This run uses the IHP SG13G2 PDK with a modified .lib file. The gates' delay, capacitance and power values were changed, so the results differ from those of the original IHP SG13G2. The other PDK files (.lef, .gds, wire RC) are unchanged.

<file path="config.mk">
export PLATFORM = ihp-sg13g2
export DESIGN_NAME = icmp_echo_reply_tx
export DESIGN_NICKNAME = d
export VERILOG_FILES = /design/src/rtl/icmp_echo_reply_tx.sv
export SDC_FILE = /design/constraint.sdc
export NUM_CORES = 2
export LEC_CHECK = 0
export BUFFER_PORTS_ARGS = -buffer_cell sg13g2_buf_4
export CAP_MARGIN = 20
export CORE_MARGIN = 25
export CORE_UTILIZATION = 53
export DETAILED_ROUTE_END_ITERATION = 7
export LIB_FILES = /design/modified/sg13g2_stdcell_typ_1p20V_25C.lib
export PLACE_DENSITY = 0.8
export SYNTH_ARGS = -nofsm -noshare
export SYNTH_HDL_FRONTEND = slang
export SYNTH_SLANG_ARGS = --single-unit
export TNS_END_PERCENT = 5
</file>
<file path="constraint.sdc">
create_clock -name clk_i -period 3 [get_ports clk_i]
set_input_delay 0.15 -clock clk_i [delete_from_list [all_inputs] [get_ports clk_i]]
set_output_delay 0.15 -clock clk_i [all_outputs]
set_load 0.01 [all_outputs]
</file>
<file path="src/rtl/icmp_echo_reply_tx.sv">
// -----------------------------------------------------------------------------
// icmp_echo_reply_tx
//
// Builds an ICMP echo reply from one already-validated 98-byte
// Ethernet/IPv4/ICMP echo-request frame (proto_frame_t layout, 784 bits,
// dst_mac in bits [783:736]) and streams it MSB-first, one byte per
// handshake, to the MAC TX path.
//
// Flow: IDLE -> CSUM (40 cycles, one 16-bit word per cycle) -> FOLD (1 cycle)
//       -> SEND (98 bytes) -> IDLE.
//
// Ports:
//   clk_i        clock
//   rst_ni       asynchronous active-low reset
//   mac_addr_i   local MAC, sampled on request accept
//   ip_addr_i    local IPv4 address, sampled on request accept
//   req_valid_i  request frame valid
//   req_ready_o  block can accept a request (high only in IDLE)
//   req_frame_i  request frame
//   tx_data_o    reply byte
//   tx_valid_o   tx_data_o valid (high throughout SEND)
//   tx_ready_i   sink accepts byte
//   tx_last_o    final byte (byte 97) of the reply
//   busy_o       high in any state other than IDLE
//   reply_cnt_o  completed replies, wraps at 0xFFFF -> 0
// -----------------------------------------------------------------------------
module icmp_echo_reply_tx #(
  parameter logic [7:0]  P_TTL        = 8'h40,
  parameter logic [15:0] P_IP_ID_INIT = 16'h0000
) (
  input  logic         clk_i,
  input  logic         rst_ni,
  input  logic [47:0]  mac_addr_i,
  input  logic [31:0]  ip_addr_i,
  input  logic         req_valid_i,
  output logic         req_ready_o,
  input  logic [783:0] req_frame_i,
  output logic [7:0]   tx_data_o,
  output logic         tx_valid_o,
  input  logic         tx_ready_i,
  output logic         tx_last_o,
  output logic         busy_o,
  output logic [15:0]  reply_cnt_o
);

  typedef enum logic [1:0] {
    IDLE = 2'd0,
    CSUM = 2'd1,
    FOLD = 2'd2,
    SEND = 2'd3
  } state_t;

  state_t state_q, state_nxt;

  logic [783:0] frame_q;
  logic [31:0]  ip_acc_q;
  logic [31:0]  icmp_acc_q;
  logic [5:0]   k_q;
  logic [6:0]   b_q;
  logic [15:0]  ip_id_q;
  logic [15:0]  reply_cnt_q;

  logic         accept;
  logic         tx_hs;
  logic         last_hs;
  logic [9:0]   word_off;
  logic [15:0]  csum_word;
  logic [783:0] reply_frame;

  // Fields of the request that the reply never uses.
  logic unused_req_bits;
  assign unused_req_bits = ^{req_frame_i[783:736], req_frame_i[687:664],
                             req_frame_i[639:576], req_frame_i[543:480]};

  // Two end-around-carry folds, then one's complement.
  function automatic logic [15:0] fold_csum(input logic [31:0] s);
    logic [31:0] t1;
    logic [31:0] t2;
    t1 = {16'h0000, s[15:0]} + {16'h0000, s[31:16]};
    t2 = {16'h0000, t1[15:0]} + {16'h0000, t1[31:16]};
    return ~t2[15:0];
  endfunction

  assign accept  = req_valid_i && (state_q == IDLE);
  assign tx_hs   = (state_q == SEND) && tx_ready_i;
  assign last_hs = tx_hs && (b_q == 7'd97);

  // Reply frame as assembled at accept; both checksum fields start at zero
  // so the CSUM walk can treat the frame register as its only source.
  assign reply_frame = {req_frame_i[735:688],            // dst_mac = req.src_mac
                        mac_addr_i,                      // src_mac
                        16'h0800,                        // ethertype
                        4'h4, 4'h5,                      // version, ihl
                        req_frame_i[663:656],            // tos
                        req_frame_i[655:640],            // ip_length
                        ip_id_q,                         // ip_id
                        3'b010, 13'd0,                   // flags, frag_off
                        P_TTL, 8'h01,                    // ttl, protocol
                        16'h0000,                        // ip checksum
                        ip_addr_i,                       // ip_src
                        req_frame_i[575:544],            // ip_dst = req.ip_src
                        8'h00, 8'h00,                    // icmp type, code
                        16'h0000,                        // icmp checksum
                        req_frame_i[479:0]};             // id, seq, data

  // Bit offset of the word summed at step k. The IP checksum word (591) is
  // skipped between k=4 and k=5; the ICMP checksum word (495) between k=9
  // and k=10. From k=10 on, id, seq and data are contiguous.
  always_comb begin
    logic [9:0] k_ext;
    k_ext = {4'd0, k_q};
    if (k_q < 6'd5) begin
      word_off = 10'd671 - (k_ext << 4);
    end else if (k_q < 6'd9) begin
      word_off = 10'd655 - (k_ext << 4);
    end else if (k_q == 6'd9) begin
      word_off = 10'd511;
    end else begin
      word_off = 10'd639 - (k_ext << 4);
    end
  end

  assign csum_word = frame_q[word_off -: 16];

  always_comb begin
    state_nxt = state_q;
    case (state_q)
      IDLE:    if (accept)        state_nxt = CSUM;
      CSUM:    if (k_q == 6'd39)  state_nxt = FOLD;
      FOLD:                       state_nxt = SEND;
      SEND:    if (last_hs)       state_nxt = IDLE;
      default:                    state_nxt = IDLE;
    endcase
  end

  always_ff @(posedge clk_i or negedge rst_ni) begin
    if (!rst_ni) begin
      state_q     <= IDLE;
      k_q         <= 6'd0;
      b_q         <= 7'd0;
      ip_id_q     <= P_IP_ID_INIT;
      reply_cnt_q <= 16'h0000;
    end else begin
      state_q <= state_nxt;
      if (accept) begin
        k_q <= 6'd0;
      end else if ((state_q == CSUM) && (k_q != 6'd39)) begin
        k_q <= k_q + 6'd1;
      end
      if (state_q == FOLD) begin
        b_q <= 7'd0;
      end else if (tx_hs) begin
        b_q <= b_q + 7'd1;
      end
      if (last_hs) begin
        reply_cnt_q <= reply_cnt_q + 16'h0001;
        ip_id_q     <= ip_id_q + 16'h0001;
      end
    end
  end

  // ---- datapath: frame register and accumulators (no reset needed) ----
  always_ff @(posedge clk_i) begin
    case (state_q)
      IDLE: begin
        if (accept) begin
          frame_q    <= reply_frame;
          ip_acc_q   <= 32'h0;
          icmp_acc_q <= 32'h0;
        end
      end
      CSUM: begin
        if (k_q < 6'd9) begin
          ip_acc_q <= ip_acc_q + {16'h0000, csum_word};
        end else begin
          icmp_acc_q <= icmp_acc_q + {16'h0000, csum_word};
        end
      end
      FOLD: begin
        frame_q[591:576] <= fold_csum(ip_acc_q);
        frame_q[495:480] <= fold_csum(icmp_acc_q);
      end
      SEND: begin
        // The current byte always sits in the top 8 bits.
        if (tx_ready_i) begin
          frame_q <= {frame_q[775:0], 8'h00};
        end
      end
      default: ;
    endcase
  end

  assign req_ready_o = (state_q == IDLE);
  assign busy_o      = (state_q != IDLE);
  assign tx_valid_o  = (state_q == SEND);
  assign tx_last_o   = (state_q == SEND) && (b_q == 7'd97);
  assign tx_data_o   = (state_q == SEND) ? frame_q[783:776] : 8'h00;
  assign reply_cnt_o = reply_cnt_q;

endmodule

</file>
<file path="ihp-sg13g2_excerpts/config.mk">
# From ihp-sg13g2/config.mk (excerpt)
# The design's config.mk overrides what is set with ?=.
export DONT_USE_CELLS += \
sg13g2_lgcp_1 \
sg13g2_sighold \
sg13g2_slgcp_1 \
sg13g2_dfrbp_2
export CORE_MARGIN ?= 17.5
export PLACE_DENSITY ?= 0.65
export MIN_ROUTING_LAYER    ?= Metal2
export MAX_ROUTING_LAYER    ?= Metal5
</file>
<file path="ihp-sg13g2_excerpts/tech.lef">
# From ihp-sg13g2/lef/sg13g2_tech.lef (excerpt)
LAYER Metal1
  TYPE ROUTING ;
  DIRECTION HORIZONTAL ;
  PITCH 0.42 ;
  WIDTH 0.16 ;
END Metal1
LAYER Metal2
  TYPE ROUTING ;
  DIRECTION VERTICAL ;
  PITCH 0.48 ;
  WIDTH 0.20 ;
END Metal2
LAYER Metal3
  TYPE ROUTING ;
  DIRECTION HORIZONTAL ;
  PITCH 0.42 ;
  WIDTH 0.20 ;
END Metal3
LAYER Metal4
  TYPE ROUTING ;
  DIRECTION VERTICAL ;
  PITCH 0.48 ;
  WIDTH 0.20 ;
END Metal4
LAYER Metal5
  TYPE ROUTING ;
  DIRECTION HORIZONTAL ;
  PITCH 0.42 ;
  WIDTH 0.20 ;
END Metal5
# From ihp-sg13g2/lef/sg13g2_stdcell.lef (excerpt)
SITE CoreSite
  CLASS CORE ;
  SIZE 0.48 BY 3.78 ;
END CoreSite
</file>
<file path="ihp-sg13g2_excerpts/setRC.tcl">
# From ihp-sg13g2/setRC.tcl (excerpt)
# Resistance in kohm and capacitance in pF, per um of wire. Final timing uses extracted values instead.
set_layer_rc -layer Metal2 -resistance 2.53519E-03 -capacitance 1.69121E-04
set_layer_rc -layer Metal3 -resistance 1.54329E-03 -capacitance 1.82832E-04
set_layer_rc -layer Metal4 -resistance 6.31424E-04 -capacitance 1.66454E-04
set_layer_rc -layer Metal5 -resistance 6.84051E-04 -capacitance 8.57431E-05
set_wire_rc -signal -resistance 2.07259E-03 -capacitance 1.73072E-04
set_wire_rc -clock -resistance 2.48603E-03 -capacitance 1.44812E-04
</file>
<file path="ihp-sg13g2_excerpts/modified/cells.lib">
/* modified .lib: these are not the original PDK's values */
/* Excerpt of the modified library that the flow read. Cells: for some kinds of gate, the type with
   the most instances after synthesis. It also covers part of the worst setup path after layout.
   Some of that path's arcs have their delay table, with only the index points near the path's slews
   and loads. Where several tables fit an arc's edges, the slowest sets its delay; tables that set
   no delay on this path are left out. Further tables are examples, with their first few index
   points only. Everything else is left out. */
/* /design/modified/sg13g2_stdcell_typ_1p20V_25C.lib (modified) */
library (sg13g2_stdcell_typ_1p20V_25C) {
  delay_model : table_lookup;
  capacitive_load_unit (1,pf);
  leakage_power_unit : "1pW";
  time_unit : "1ns";
  voltage_unit : "1V";
  nom_voltage : 1.2;
  power_lut_template (POWER_7x7ds1) {
    variable_1 : input_transition_time;
    variable_2 : total_output_net_capacitance;
  }
  lu_table_template (TIMING_DELAY_7x7ds1) {
    variable_1 : input_net_transition;
    variable_2 : total_output_net_capacitance;
  }
  power_lut_template (passive_POWER_7x1ds1) {
    variable_1 : input_transition_time;
  }
  cell (sg13g2_a21oi_1) {
    area : 9.072;
    cell_leakage_power : 52.6594;
    pin (Y) {
      direction : "output";
      function : "!((A1*A2)+B1)";
      internal_power () {
        related_pin : "B1";
        rise_power (POWER_7x7ds1) {
          index_1 ("0.0186, 0.0966");
          index_2 ("0.001, 0.0234");
          values ( \
            "0.00163154, 0.00195706", \
            "0.00158829, 0.00177601" \
          );
        }
      }
    }
    pin (A1) {
      direction : "input";
      capacitance : 0.00349615;
      rise_capacitance : 0.00346367;
      fall_capacitance : 0.00352863;
    }
    pin (A2) {
      direction : "input";
      capacitance : 0.00353741;
      rise_capacitance : 0.00359115;
      fall_capacitance : 0.00348367;
    }
    pin (B1) {
      direction : "input";
      capacitance : 0.00333882;
      rise_capacitance : 0.00342061;
      fall_capacitance : 0.00325704;
    }
  }
  cell (sg13g2_a22oi_1) {
    area : 10.8486;
    pin (Y) {
      direction : "output";
      function : "!((A1*A2)+(B1*B2))";
      timing () {
        related_pin : "A1";
        timing_sense : negative_unate;
        timing_type : combinational;
        when : "(A2 * B1)";
        cell_rise (TIMING_DELAY_7x7ds1) {
          index_1 ("0.0186, 0.0966");
          index_2 ("0.001, 0.0234, 0.039");
          values ( \
            "0.0492085, 0.16885, 0.250924", \
            "0.0746455, 0.199159, 0.281572" \
          );
        }
      }
    }
    pin (A1) {
      direction : "input";
      capacitance : 0.00360019;
      rise_capacitance : 0.00357346;
      fall_capacitance : 0.00362691;
    }
    pin (A2) {
      direction : "input";
      capacitance : 0.003591;
      rise_capacitance : 0.00365059;
      fall_capacitance : 0.00353142;
    }
    pin (B1) {
      direction : "input";
      capacitance : 0.00352393;
      rise_capacitance : 0.00368306;
      fall_capacitance : 0.00336481;
    }
    pin (B2) {
      direction : "input";
      capacitance : 0.00349785;
      rise_capacitance : 0.0035714;
      fall_capacitance : 0.00342432;
    }
  }
  cell (sg13g2_and2_1) {
    area : 9.072;
    cell_leakage_power : 78.4377;
    pin (X) {
      direction : "output";
      function : "(A*B)";
      timing () {
        related_pin : "A";
        timing_sense : positive_unate;
        timing_type : combinational;
        cell_rise (TIMING_DELAY_7x7ds1) {
          index_1 ("0.0186, 0.0966, 0.174");
          index_2 ("0.001, 0.0234");
          values ( \
            "0.0404415, 0.0824", \
            "0.0600772, 0.102629", \
            "0.0729627, 0.116019" \
          );
        }
      }
    }
    pin (A) {
      direction : "input";
      capacitance : 0.00366129;
      rise_capacitance : 0.00366389;
      fall_capacitance : 0.00365867;
    }
    pin (B) {
      direction : "input";
      capacitance : 0.00365201;
      rise_capacitance : 0.00372888;
      fall_capacitance : 0.00357515;
    }
  }
  cell (sg13g2_buf_1) {
    area : 7.2576;
    cell_leakage_power : 47.4363;
    pin (X) {
      direction : "output";
      function : "A";
    }
    pin (A) {
      direction : "input";
      capacitance : 0.00242183;
      rise_capacitance : 0.00245322;
      fall_capacitance : 0.00239043;
    }
  }
  cell (sg13g2_buf_8) {
    area : 23.5872;
    pin (X) {
      direction : "output";
      function : "A";
      timing () {
        related_pin : "A";
        timing_sense : positive_unate;
        timing_type : combinational;
        cell_rise (TIMING_DELAY_7x7ds1) {
          index_1 ("0.0186, 0.0966, 0.174");
          index_2 ("0.001, 0.1872");
          values ( \
            "0.0614574, 0.141582", \
            "0.103046, 0.184465", \
            "0.130104, 0.213682" \
          );
        }
      }
    }
    pin (A) {
      direction : "input";
      capacitance : 0.00916538;
      rise_capacitance : 0.00931847;
      fall_capacitance : 0.00901231;
    }
  }
  cell (sg13g2_dfrbpq_1) {
    area : 48.9888;
    cell_leakage_power : 296.099;
    pin (Q) {
      direction : "output";
      function : "IQ";
    }
    pin (CLK) {
      direction : "input";
      capacitance : 0.00340671;
      rise_capacitance : 0.0036523;
      fall_capacitance : 0.00312018;
      internal_power () {
        rise_power (passive_POWER_7x1ds1) {
          index_1 ("0.0186, 0.0966, 0.174");
          values ( \
            "0.0100526, 0.00970106, 0.00972508" \
          );
        }
      }
    }
    pin (D) {
      direction : "input";
      capacitance : 0.00174613;
      rise_capacitance : 0.00173372;
      fall_capacitance : 0.00175856;
    }
    pin (RESET_B) {
      direction : "input";
      capacitance : 0.00625659;
      rise_capacitance : 0.00626881;
      fall_capacitance : 0.00624641;
    }
    ff (IQ,IQN) {
      clear : "RESET_B'";
      clocked_on : "CLK";
      next_state : "D";
    }
  }
  cell (sg13g2_dfrbpq_2) {
    area : 50.8032;
    pin (Q) {
      direction : "output";
      function : "IQ";
      timing () {
        related_pin : "CLK";
        timing_sense : non_unate;
        timing_type : rising_edge;
        cell_fall (TIMING_DELAY_7x7ds1) {
          index_1 ("0.0186, 0.0966");
          index_2 ("0.0468, 0.078, 0.1296");
          values ( \
            "0.171877, 0.198171, 0.241203", \
            "0.200006, 0.226328, 0.269315" \
          );
        }
      }
    }
    pin (CLK) {
      direction : "input";
      capacitance : 0.00341824;
      rise_capacitance : 0.00366426;
      fall_capacitance : 0.00313122;
    }
    pin (D) {
      direction : "input";
      capacitance : 0.00175063;
      rise_capacitance : 0.0017384;
      fall_capacitance : 0.00176289;
    }
    pin (RESET_B) {
      direction : "input";
      capacitance : 0.00631079;
      rise_capacitance : 0.00632353;
      fall_capacitance : 0.00630017;
    }
    ff (IQ,IQN) {
      clear : "RESET_B'";
      clocked_on : "CLK";
      next_state : "D";
    }
  }
  cell (sg13g2_inv_1) {
    area : 5.4432;
    cell_leakage_power : 52.2927;
    pin (Y) {
      direction : "output";
      function : "!(A)";
      timing () {
        related_pin : "A";
        timing_sense : negative_unate;
        timing_type : combinational;
        cell_rise (TIMING_DELAY_7x7ds1) {
          index_1 ("0.0186, 0.0966, 0.174");
          index_2 ("0.001, 0.0234, 0.039");
          values ( \
            "0.0125445, 0.0517871, 0.0781636", \
            "0.0242984, 0.0777012, 0.105129", \
            "0.0301702, 0.0982283, 0.128855" \
          );
        }
      }
    }
    pin (A) {
      direction : "input";
      capacitance : 0.00392841;
      rise_capacitance : 0.0039993;
      fall_capacitance : 0.00385752;
    }
  }
  cell (sg13g2_mux2_1) {
    area : 18.144;
    cell_leakage_power : 184.754;
    pin (X) {
      direction : "output";
      function : "(!S*A0)+(S*A1)";
      timing () {
        related_pin : "A0";
        timing_sense : positive_unate;
        timing_type : combinational;
        cell_rise (TIMING_DELAY_7x7ds1) {
          index_1 ("0.0186, 0.0966, 0.174");
          index_2 ("0.001, 0.0234, 0.039");
          values ( \
            "0.0653205, 0.123709, 0.160411", \
            "0.0946831, 0.153347, 0.190128", \
            "0.114664, 0.174066, 0.210966" \
          );
        }
      }
    }
    pin (A0) {
      direction : "input";
      capacitance : 0.0030308;
      rise_capacitance : 0.00307708;
      fall_capacitance : 0.00298451;
    }
    pin (A1) {
      direction : "input";
      capacitance : 0.00314422;
      rise_capacitance : 0.00319032;
      fall_capacitance : 0.00309813;
    }
    pin (S) {
      direction : "input";
      capacitance : 0.00550484;
      rise_capacitance : 0.00555528;
      fall_capacitance : 0.00545439;
    }
  }
  cell (sg13g2_nand2_1) {
    area : 7.2576;
    cell_leakage_power : 34.9356;
    pin (Y) {
      direction : "output";
      function : "!(A*B)";
    }
    pin (A) {
      direction : "input";
      capacitance : 0.00282821;
      rise_capacitance : 0.00286909;
      fall_capacitance : 0.00278734;
    }
    pin (B) {
      direction : "input";
      capacitance : 0.00291856;
      rise_capacitance : 0.00303411;
      fall_capacitance : 0.002803;
    }
  }
  cell (sg13g2_nand3_1) {
    area : 9.072;
    pin (Y) {
      direction : "output";
      function : "!(A*B*C)";
      timing () {
        related_pin : "A";
        timing_sense : negative_unate;
        timing_type : combinational;
        cell_fall (TIMING_DELAY_7x7ds1) {
          index_1 ("0.0186, 0.0966");
          index_2 ("0.001, 0.0234");
          values ( \
            "0.0267971, 0.109948", \
            "0.0423466, 0.132419" \
          );
        }
      }
    }
    pin (A) {
      direction : "input";
      capacitance : 0.00282217;
      rise_capacitance : 0.00285743;
      fall_capacitance : 0.00278692;
    }
    pin (B) {
      direction : "input";
      capacitance : 0.0029493;
      rise_capacitance : 0.00305261;
      fall_capacitance : 0.00284599;
    }
    pin (C) {
      direction : "input";
      capacitance : 0.00291959;
      rise_capacitance : 0.00303825;
      fall_capacitance : 0.00280093;
    }
  }
  cell (sg13g2_nor2_1) {
    area : 7.2576;
    cell_leakage_power : 35.6571;
    pin (Y) {
      direction : "output";
      function : "!(A+B)";
      timing () {
        related_pin : "B";
        timing_sense : negative_unate;
        timing_type : combinational;
        cell_rise (TIMING_DELAY_7x7ds1) {
          index_1 ("0.0186, 0.0966");
          index_2 ("0.001, 0.0234");
          values ( \
            "0.0237473, 0.112482", \
            "0.0390733, 0.136136" \
          );
        }
      }
    }
    pin (A) {
      direction : "input";
      capacitance : 0.0040137;
      rise_capacitance : 0.00397608;
      fall_capacitance : 0.00405132;
    }
    pin (B) {
      direction : "input";
      capacitance : 0.00385316;
      rise_capacitance : 0.00395046;
      fall_capacitance : 0.00375585;
    }
  }
  cell (sg13g2_o21ai_1) {
    area : 9.072;
    cell_leakage_power : 94.98;
    pin (Y) {
      direction : "output";
      function : "!((A1+A2)*B1)";
      timing () {
        related_pin : "A1";
        timing_sense : negative_unate;
        timing_type : combinational;
        cell_rise (TIMING_DELAY_7x7ds1) {
          index_1 ("0.0186, 0.0966");
          index_2 ("0.001, 0.0234");
          values ( \
            "0.0581521, 0.194555", \
            "0.082953, 0.222748" \
          );
        }
      }
      internal_power () {
        related_pin : "B1";
        rise_power (POWER_7x7ds1) {
          index_1 ("0.0186, 0.0966, 0.174");
          index_2 ("0.001, 0.0234");
          values ( \
            "0.00112199, 0.00146223", \
            "0.00102038, 0.00130586", \
            "0.00111862, 0.00121003" \
          );
        }
      }
    }
    pin (A1) {
      direction : "input";
      capacitance : 0.00485503;
      rise_capacitance : 0.00498842;
      fall_capacitance : 0.00472164;
    }
    pin (A2) {
      direction : "input";
      capacitance : 0.00481046;
      rise_capacitance : 0.00507966;
      fall_capacitance : 0.00454127;
    }
    pin (B1) {
      direction : "input";
      capacitance : 0.00462187;
      rise_capacitance : 0.00475145;
      fall_capacitance : 0.00449228;
    }
  }
  cell (sg13g2_or2_1) {
    area : 9.072;
    cell_leakage_power : 67.788;
    pin (X) {
      direction : "output";
      function : "(A+B)";
      timing () {
        related_pin : "A";
        timing_sense : positive_unate;
        timing_type : combinational;
        cell_rise (TIMING_DELAY_7x7ds1) {
          index_1 ("0.0186, 0.0966");
          index_2 ("0.001, 0.0234, 0.039");
          values ( \
            "0.05073, 0.110107, 0.149197", \
            "0.0841774, 0.144025, 0.183163" \
          );
        }
      }
    }
    pin (A) {
      direction : "input";
      capacitance : 0.00367844;
      rise_capacitance : 0.00366436;
      fall_capacitance : 0.0036925;
    }
    pin (B) {
      direction : "input";
      capacitance : 0.00342271;
      rise_capacitance : 0.00349995;
      fall_capacitance : 0.00334545;
    }
  }
  cell (sg13g2_tiehi) {
    area : 7.2576;
    cell_leakage_power : 48.1949;
    pin (L_HI) {
      direction : "output";
      function : "1";
    }
  }
  cell (sg13g2_xnor2_1) {
    area : 14.5152;
    cell_leakage_power : 161.657;
    pin (Y) {
      direction : "output";
      function : "!(A^B)";
      timing () {
        related_pin : "B";
        timing_sense : positive_unate;
        timing_type : combinational;
        when : "A";
        cell_fall (TIMING_DELAY_7x7ds1) {
          index_1 ("0.0186, 0.0966");
          index_2 ("0.001, 0.0234");
          values ( \
            "0.0532355, 0.120761", \
            "0.0769289, 0.14624" \
          );
        }
      }
    }
    pin (A) {
      direction : "input";
      capacitance : 0.00573423;
      rise_capacitance : 0.00576808;
      fall_capacitance : 0.00570037;
    }
    pin (B) {
      direction : "input";
      capacitance : 0.00519008;
      rise_capacitance : 0.0052118;
      fall_capacitance : 0.00516835;
    }
  }
}
</file>
# results with the modified .lib
# Word-level counts from Yosys, hierarchy flattened
# Cells that the tools add are included.
[totals] reg_bits=895 output_inout_bits=28 inputBits=868 elab_cells=81
[classes] n_reduce_logical=17 order_cmp=2 n_addsub=13 shift=1 n_mux=24 bitwise_logic=2 eq_ne=13
[ops] cell="784-bit 2-to-1 mux" n=2
[ops] cell="480-bit case mux with 2 select lines" n=1
[ops] cell="799-bit by 11-bit variable part select with 16-bit output" n=1
[ops] cell="192-bit case mux with 2 select lines" n=1
[ops] cell="80-bit case mux with 2 select lines" n=1
[ops] cell="32-bit case mux with 2 select lines" n=2
[ops] cell="32-bit 2-to-1 mux" n=3
[ops] cell="16-bit case mux with 3 select lines" n=2
[ops] cell="32-bit by 16-bit adder with 32-bit output" n=2
[ops] cell="16-bit by 16-bit adder with 17-bit output" n=2
[ops] cell="16-bit by 1-bit adder with 16-bit output" n=2
[ops] cell="16-bit by 1-bit adder with 16-bit output (second input constant)" n=2
[ops] cell="16-bit NOT" n=2
[ops] cell="10-bit 2-to-1 mux" n=3
[ops] cell="10-bit subtractor (first input constant)" n=3
[ops] cell="3-bit AND reduction" n=5
[ops] cell="7-bit 2-to-1 mux" n=2
[ops] cell="6-bit 2-to-1 mux" n=2
[ops] cell="2-bit nonzero test" n=5
[ops] cell="8-bit 2-to-1 mux" n=1
[ops] cell="2-bit case mux with 4 select lines" n=1
[ops] cell="7-bit by 1-bit adder with 7-bit output (second input constant)" n=1
[ops] cell="7-bit == test (second input constant)" n=1
[ops] cell="6-bit by 1-bit adder with 6-bit output (second input constant)" n=1
[ops] cell="other kinds (13)" n=24

# Longest topological paths before layout
[logic_depth] ltp_word=8 ltp_mapped=28 ltp_nobuf=17

# Worst setup path after synthesis
# Ideal clock, no wire load.
[synth_timing] path_type="register -> register" start="register k_q[2]" end="register ip_acc_q[31]" required_time_ns=2.913 n_path_buf=11 arrival_time_ns=2.795 path_slack_ns=0.117 path_stages_with_launch=29 period_less_slack_ns=2.883 setup_ns=0.087 cell_sequence="dfrbpq_1 buf_8 buf_8 o21ai_1 nand3b_1 a22oi_1 buf_4 buf_8 buf_8 buf_4 buf_8 buf_4 mux4_1 mux2_1 mux4_1 and2_1 a221oi_1 buf_2 nand2b_1 nand3_1 nor4_1 nand3b_1 o21ai_1 buf_2 and2_1 buf_4 and2_1 nand4_1 mux2_1"
[synth_between] elab_chain_cells=8 word_cells_on_any_way=15 cone_classes="add/sub: 4; order compare: 2; eq/ne: 2; shift: 1; mux: 5; reduce/logical: 1"
[synth_rtl] element="start: declaration" line_no="58" source="logic [5:0] k_q;"
[synth_rtl] element="start signal: assignment" line_no="148" source="k_q <= k_q + 6'd1;"
[synth_rtl] element="10-bit subtractor or 6-bit by 4-bit == test with 1-bit output (tied branches)" line_no="119, 116"
[synth_rtl] element="10-bit 2-to-1 mux" line_no="116" source="end else if (k_q == 6'd9) begin"
[synth_rtl] element="10-bit 2-to-1 mux" line_no="114" source="end else if (k_q < 6'd9) begin"
[synth_rtl] element="10-bit 2-to-1 mux" line_no="112" source="if (k_q < 6'd5) begin"
[synth_rtl] element="799-bit by 11-bit variable part select with 16-bit output" line_no="123" source="assign csum_word = frame_q[word_off -: 16];"
[synth_rtl] element="32-bit by 16-bit adder with 32-bit output" line_no="174" source="ip_acc_q <= ip_acc_q + {16'h0000, csum_word};"
[synth_rtl] element="32-bit 2-to-1 mux" line_no="173" source="if (k_q < 6'd9) begin"
[synth_rtl] element="32-bit case mux with 2 select lines" line_no="164" source="case (state_q)"
[synth_rtl] element="end signal: assignment" line_no="174"
[synth_rtl] element="end: declaration" line_no="56" source="logic [31:0] ip_acc_q;"
# Several ways; a longest one is shown, not always the timed one. The select of a mux whose other input is x is not followed.
# A chain may end at the register's enable or synchronous reset.

# Final worst setup path
[layout_timing] start="register k_q[1]" end="register icmp_acc_q[28]"
[layout_between] elab_chain_cells=8 word_cells_on_any_way=15 cone_classes="add/sub: 4; order compare: 2; eq/ne: 2; shift: 1; mux: 5; reduce/logical: 1"
[layout_rtl] element="10-bit subtractor or 6-bit by 4-bit == test with 1-bit output (tied branches)" line_no="119, 116"
[layout_rtl] element="10-bit 2-to-1 mux" line_no="116"
[layout_rtl] element="10-bit 2-to-1 mux" line_no="114"
[layout_rtl] element="10-bit 2-to-1 mux" line_no="112"
[layout_rtl] element="799-bit by 11-bit variable part select with 16-bit output" line_no="123"
[layout_rtl] element="32-bit by 16-bit adder with 32-bit output" line_no="176" source="icmp_acc_q <= icmp_acc_q + {16'h0000, csum_word};"
[layout_rtl] element="32-bit 2-to-1 mux" line_no="173"
[layout_rtl] element="32-bit case mux with 2 select lines" line_no="164"
[layout_rtl] element="end signal: assignment" line_no="176"
[layout_rtl] element="end: declaration" line_no="57" source="logic [31:0] icmp_acc_q;"
# Several ways; a longest one is shown, not always the timed one. The select of a mux whose other input is x is not followed.

# Cells and area after synthesis, for the excerpt's cell types
[synth_cell_usage] cell_type="dfrbpq_1" n=895 total_area_um2=43845.0
[synth_cell_usage] cell_type="nand2_1" n=880 total_area_um2=6386.7
[synth_cell_usage] cell_type="o21ai_1" n=869 total_area_um2=7883.6
[synth_cell_usage] cell_type="a21oi_1" n=781 total_area_um2=7085.2
[synth_cell_usage] cell_type="and2_1" n=601 total_area_um2=5452.3
[synth_cell_usage] cell_type="buf_1" n=479 total_area_um2=3476.4
[synth_cell_usage] cell_type="nor2_1" n=328 total_area_um2=2380.5
[synth_cell_usage] cell_type="mux2_1" n=197 total_area_um2=3574.4
[synth_cell_usage] cell_type="inv_1" n=188 total_area_um2=1023.3
[synth_cell_usage] cell_type="nand3_1" n=141 total_area_um2=1279.2
[synth_cell_usage] cell_type="xnor2_1" n=113 total_area_um2=1640.2
[synth_cell_usage] cell_type="a22oi_1" n=109 total_area_um2=1182.5
[synth_cell_usage] cell_type="buf_8" n=36 total_area_um2=849.1
[synth_cell_usage] cell_type="or2_1" n=29 total_area_um2=263.1
[synth_cell_usage] cell_type="tiehi" n=1 total_area_um2=7.3
[synth_cell_usage] cell_type="other types (23)" n=641 total_area_um2=11436.2
[synth_cell_usage] cell_type="total" n=6288 total_area_um2=97764.8

# Worst setup path after layout, arc by arc
# Loads are pin plus wire capacitance. Wire resistance can move a delay away from a plain table lookup.
[layout_path_start] path_type="register -> register" launch_clk_at_ns=0.4276
[layout_path_arcs] cell_type="dfrbpq_2" arc="CLK -> Q" edge_in_out="rise -> fall" wire_delay_in_ns=0.0000 input_transition_ns=0.0320 load_cap_pF=0.0532 arc_delay_ns=0.1815
[layout_path_arcs] cell_type="nor3_2" arc="C -> Y" edge_in_out="fall -> rise" wire_delay_in_ns=0.0007 input_transition_ns=0.0678 load_cap_pF=0.0227 arc_delay_ns=0.1077
[layout_path_arcs] cell_type="buf_1" arc="A -> X" edge_in_out="rise -> rise" wire_delay_in_ns=0.0004 input_transition_ns=0.1169 load_cap_pF=0.0048 arc_delay_ns=0.1096
[layout_path_arcs] cell_type="a21o_2" arc="A1 -> X" edge_in_out="rise -> rise" wire_delay_in_ns=0.0000 input_transition_ns=0.0357 load_cap_pF=0.0228 arc_delay_ns=0.1195
[layout_path_arcs] cell_type="nand2_2" arc="B -> Y" edge_in_out="rise -> fall" wire_delay_in_ns=0.0002 input_transition_ns=0.0560 load_cap_pF=0.0549 arc_delay_ns=0.1021
[layout_path_arcs] cell_type="buf_16" arc="A -> X" edge_in_out="fall -> fall" wire_delay_in_ns=0.0007 input_transition_ns=0.1034 load_cap_pF=0.0864 arc_delay_ns=0.1289
[layout_path_arcs] cell_type="a22oi_1" arc="A1 -> Y" edge_in_out="fall -> rise" wire_delay_in_ns=0.0028 input_transition_ns=0.0372 load_cap_pF=0.0282 arc_delay_ns=0.2008
[layout_path_arcs] cell_type="a221oi_1" arc="A1 -> Y" edge_in_out="rise -> fall" wire_delay_in_ns=0.0011 input_transition_ns=0.2394 load_cap_pF=0.0068 arc_delay_ns=0.1463
[layout_path_arcs] cell_type="a221oi_1" arc="B2 -> Y" edge_in_out="fall -> rise" wire_delay_in_ns=0.0001 input_transition_ns=0.1119 load_cap_pF=0.0273 arc_delay_ns=0.3428
[layout_path_arcs] cell_type="a221oi_1" arc="B1 -> Y" edge_in_out="rise -> fall" wire_delay_in_ns=0.0008 input_transition_ns=0.3571 load_cap_pF=0.0070 arc_delay_ns=0.1562
[layout_path_arcs] cell_type="a221oi_1" arc="A2 -> Y" edge_in_out="fall -> rise" wire_delay_in_ns=0.0000 input_transition_ns=0.1247 load_cap_pF=0.0072 arc_delay_ns=0.1935
[layout_path_arcs] cell_type="buf_1" arc="A -> X" edge_in_out="rise -> rise" wire_delay_in_ns=0.0000 input_transition_ns=0.1452 load_cap_pF=0.0062 arc_delay_ns=0.1227
[layout_path_arcs] cell_type="o21ai_1" arc="A2 -> Y" edge_in_out="rise -> fall" wire_delay_in_ns=0.0000 input_transition_ns=0.0424 load_cap_pF=0.0128 arc_delay_ns=0.0853
[layout_path_arcs] cell_type="a221oi_1" arc="B2 -> Y" edge_in_out="fall -> rise" wire_delay_in_ns=0.0002 input_transition_ns=0.0830 load_cap_pF=0.0122 arc_delay_ns=0.2108
[layout_path_arcs] cell_type="nand4_1" arc="C -> Y" edge_in_out="rise -> fall" wire_delay_in_ns=0.0001 input_transition_ns=0.1939 load_cap_pF=0.0102 arc_delay_ns=0.1251
[layout_path_arcs] cell_type="nand4_1" arc="B -> Y" edge_in_out="fall -> rise" wire_delay_in_ns=0.0002 input_transition_ns=0.1001 load_cap_pF=0.0088 arc_delay_ns=0.0537
[layout_path_arcs] cell_type="nand3_1" arc="A -> Y" edge_in_out="rise -> fall" wire_delay_in_ns=0.0001 input_transition_ns=0.0402 load_cap_pF=0.0082 arc_delay_ns=0.0584
[layout_path_arcs] cell_type="o21ai_1" arc="A1 -> Y" edge_in_out="fall -> rise" wire_delay_in_ns=0.0000 input_transition_ns=0.0552 load_cap_pF=0.0122 arc_delay_ns=0.1389
[layout_path_arcs] cell_type="buf_8" arc="A -> X" edge_in_out="rise -> rise" wire_delay_in_ns=0.0002 input_transition_ns=0.1316 load_cap_pF=0.0747 arc_delay_ns=0.1460
[layout_path_arcs] cell_type="buf_8" arc="A -> X" edge_in_out="rise -> rise" wire_delay_in_ns=0.0031 input_transition_ns=0.0581 load_cap_pF=0.0185 arc_delay_ns=0.0901
[layout_path_arcs] cell_type="nor3_2" arc="C -> Y" edge_in_out="rise -> fall" wire_delay_in_ns=0.0001 input_transition_ns=0.0267 load_cap_pF=0.0127 arc_delay_ns=0.0256
[layout_path_arcs] cell_type="xnor2_1" arc="B -> Y" edge_in_out="fall -> fall" wire_delay_in_ns=0.0003 input_transition_ns=0.0665 load_cap_pF=0.0114 arc_delay_ns=0.0995
[layout_path_arcs] cell_type="nor2_1" arc="B -> Y" edge_in_out="fall -> rise" wire_delay_in_ns=0.0002 input_transition_ns=0.0696 load_cap_pF=0.0033 arc_delay_ns=0.0434
[layout_path_end] arrival_time_ns=3.4274 required_time_ns=3.3228 path_slack_ns=-0.1045

# results with the modified .lib
==> results.sh <==
export IMPL_worstSetupPathType="reg2reg"
export IMPL_dr_pass1_iters=5
export IMPL_die_h_um=480
export IMPL_layout_setup_ws_ns=-0.105
export IMPL_timing_fmax_ghz=0.322
export IMPL_setup_violations=34
export IMPL_antenna_found_initial=4
export IMPL_pin_count=896
export IMPL_grt_pass1_vias=56800
export IMPL_ant_nets=0
export IMPL_cts_sinks=895
export IMPL_outcome="complete, but fails checks"
export IMPL_globalplace_congestion=0.640
export IMPL_drive_gt1_share_pct=12.0
export IMPL_r2r_start="k_q[1]"
export IMPL_hold_path_depth=4
export IMPL_port_buffers=695
export IMPL_synth_area_per_cell_um2=15.5
export IMPL_ys_seq_area_share_pct=44.8
export IMPL_rows=113
export IMPL_endpoint_kind="flip-flop"
export IMPL_initial_core_util_pct=53.4
export IMPL_clock_skew_ns=0.0240
export IMPL_grt_remaining_overflow=0
export IMPL_p_leak_nw=2930
export IMPL_yosysWarnings=1
export IMPL_clk_latency_ns=0.43
export IMPL_violations="max-fanout violations, negative setup slack"
export IMPL_clkTransAtPathRegs_ns=0.03
export IMPL_fin_crit_ns=3.10
export IMPL_reg2reg_to="icmp_acc_q[28]"
export IMPL_final_cell_mix="889 x dfrbpq_1, 880 x nand2_1, 869 x o21ai_1"
export IMPL_grt_max_degree=17
export IMPL_cp_arrival_ns=3.43
export IMPL_cts_made_buffers=129
export IMPL_power_total_mw=31.0
export IMPL_reg2reg_slack_ns=-0.10
export IMPL_rsz0062_at_grt="true"
export IMPL_hold_viol=0
export IMPL_core_area_um2=183000
export IMPL_whs_ns=0.209
export IMPL_worstHoldStart="req_frame_i[386]"
export IMPL_seqCellArea_um2=43900
export IMPL_taps=0
export IMPL_dp_cells=8224
export IMPL_vias_per_cell=6.85
export IMPL_ir_drop_v=0.00965
export IMPL_synth_flop_cell="dfrbpq_1"
export IMPL_worstPathMaxFanout=8
export IMPL_die_w_um=480
export IMPL_cts_root_buffer_cell="buf_16"
export IMPL_synth_area_um2=97800
export IMPL_drc=0
export IMPL_area_growth_pct=38.2
export IMPL_fill_cells=7325
export IMPL_synth_top_area_share_pct=44.8
export IMPL_fin_util_pct=73.8
export IMPL_grt_pass1_wl_mm=495
export IMPL_final_period_utilization_pct=103
export IMPL_ys_types=38
export IMPL_maxSlewViolCount=0
export IMPL_required_ns=3.32
export IMPL_cap_violations=0
export IMPL_startpoint_type="flip-flop"
export IMPL_wl_per_cell_um=39.4
export IMPL_ys_ff_latch=895
export IMPL_slew_limit_headroom_pct=76.9
export IMPL_drt_total_wl_mm=358
export IMPL_layout_commonest_cell="dfrbpq_1"
export IMPL_clockBufferDepth=3
export IMPL_hpwl_mm=252
export IMPL_p_per_area_nw_per_um2=229
export IMPL_final_area_um2=135000
export IMPL_multi_input_area_um2=47400
export IMPL_cts_htree_levels=4
export IMPL_worst_pin_slew_ns=0.579
export IMPL_r2r_cells=22
export IMPL_nets=9931
export IMPL_drv_fanout=1
export IMPL_num_vias=62100
export IMPL_cts_tree="built"
export IMPL_design_die_area_um2=230000
export IMPL_instances_no_fill=9065
export IMPL_hold_path_end="frame_q[386]"
export IMPL_grtUsageTotal_pct=19.4
export IMPL_drtIter0Drc=7638
export IMPL_hold_path_class="in2reg"
export IMPL_yosys_area_top_type="dfrbpq_1"
export IMPL_placed_area_um2=117000
export IMPL_synthCells=6288
export IMPL_yosys_top_cells_area="dfrbpq_1 45%, o21ai_1 8.1%, a21oi_1 7.2%"
[stage by stage]
stage                     setup TNS (ns)  setup slack, ns
after floorplan                        0            0.117
after global routing               -9.13           -0.299
after detailed placement          -10.86           -0.366
after CTS                        -0.0557          -0.0137
after global placement             -2.02           -0.138
final                              -1.63           -0.105
[registers in the layout, summed over array words and instances, names as in the netlist]
name	count
b_q	7
frame_q	784
icmp_acc_q	32
ip_acc_q	32
ip_id_q	16
k_q	6
reply_cnt_o	16
state_q	2
[worst max-delay path: stages (launching register included)]
cell and delay [ns]:
dfrbpq_2 0.18, nor3_2 0.11, buf_1 0.11, a21o_2 0.12, nand2_2 0.10, buf_16 0.13
a22oi_1 0.20, a221oi_1 0.15, a221oi_1 0.34, a221oi_1 0.16, a221oi_1 0.19, buf_1 0.12
o21ai_1 0.09, a221oi_1 0.21, nand4_1 0.13, nand4_1 0.05, nand3_1 0.06, o21ai_1 0.14
buf_8 0.15, buf_8 0.09, nor3_2 0.03, xnor2_1 0.10, nor2_1 0.04
[power by group]
part | switching (mW) | internal, mW
sequential | 1.10 | 16.3
combinational | 2.33 | 1.64
clock | 4.12 | 5.50
total | 7.55 | 23.4
[worst max path at each step]
stage                 from             end  slack (ns)  cells after the start
floorplan           k_q[2]    ip_acc_q[31]        0.12                     28
global placement    k_q[1]    ip_acc_q[22]       -0.14                     26
detailed placement  k_q[1]  icmp_acc_q[26]       -0.37                     24
CTS                 k_q[3]    ip_acc_q[31]       -0.01                     23
global route        k_q[1]  icmp_acc_q[28]       -0.30                     22
finish              k_q[1]  icmp_acc_q[28]       -0.10                     22
[synthesized netlist by cell type, types with 29 or more instances]
master,count
dfrbpq_1,895
nand2_1,880
o21ai_1,869
a21oi_1,781
and2_1,601
buf_1,479
nor2_1,328
mux2_1,197
inv_1,188
nand3_1,141
mux4_1,139
xnor2_1,113
a22oi_1,109
a221oi_1,82
nor3_1,57
buf_2,55
buf_4,47
xor2_1,46
buf_8,36
a21o_1,33
nand2b_1,33
nor2b_1,30
or2_1,29
[layout make-up]
| class | instances | area share, % |
|---|---|---|
| Multi-Input combinational cell | 4584 | 35.1 |
| Sequential cell | 895 | 32.5 |
| Timing Repair Buffer | 2417 | 22.8 |
| Tie cell | 848 | 4.55 |
| Clock buffer | 129 | 4.33 |
| Inverter | 188 | 0.759 |
| Antenna cell | 3 | 0.0121 |
| Clock inverter | 1 | 0.00403 |
[kinds of logic after synthesis]
| family | Yosys count | share of synthesized area, % |
|---|---|---|
| xor+xnor | 159 | 2.36 |
| simple gates | 2213 | 18.7 |
| buf+inv | 808 | 6.82 |
| flops | 895 | 44.8 |
| other cells | 1 | 0.00742 |
| compound gates | 1876 | 18.2 |
| mux | 336 | 9.07 |
[layer usage]
metal,vias to the layer above,GRT usage [%],routed length (um)
Metal3,5585,26.0,136000
Metal4,250,7.27,62100
Metal5,-,0.288,2740
Metal1,27200,-,-
Metal2,29100,46.8,157000
[timing repair]
action | 4_1_cts | 5_1_grt
setup buffers | 17 | 28
setup endpoints to repair | 52 | 51
hold endpoints to repair | 676 | 1
pin swaps | 25 | 59
gates resized for setup | 52 | 53
hold buffers | 665 | 1
No activity file was read; power rests on OpenSTA's default activity.
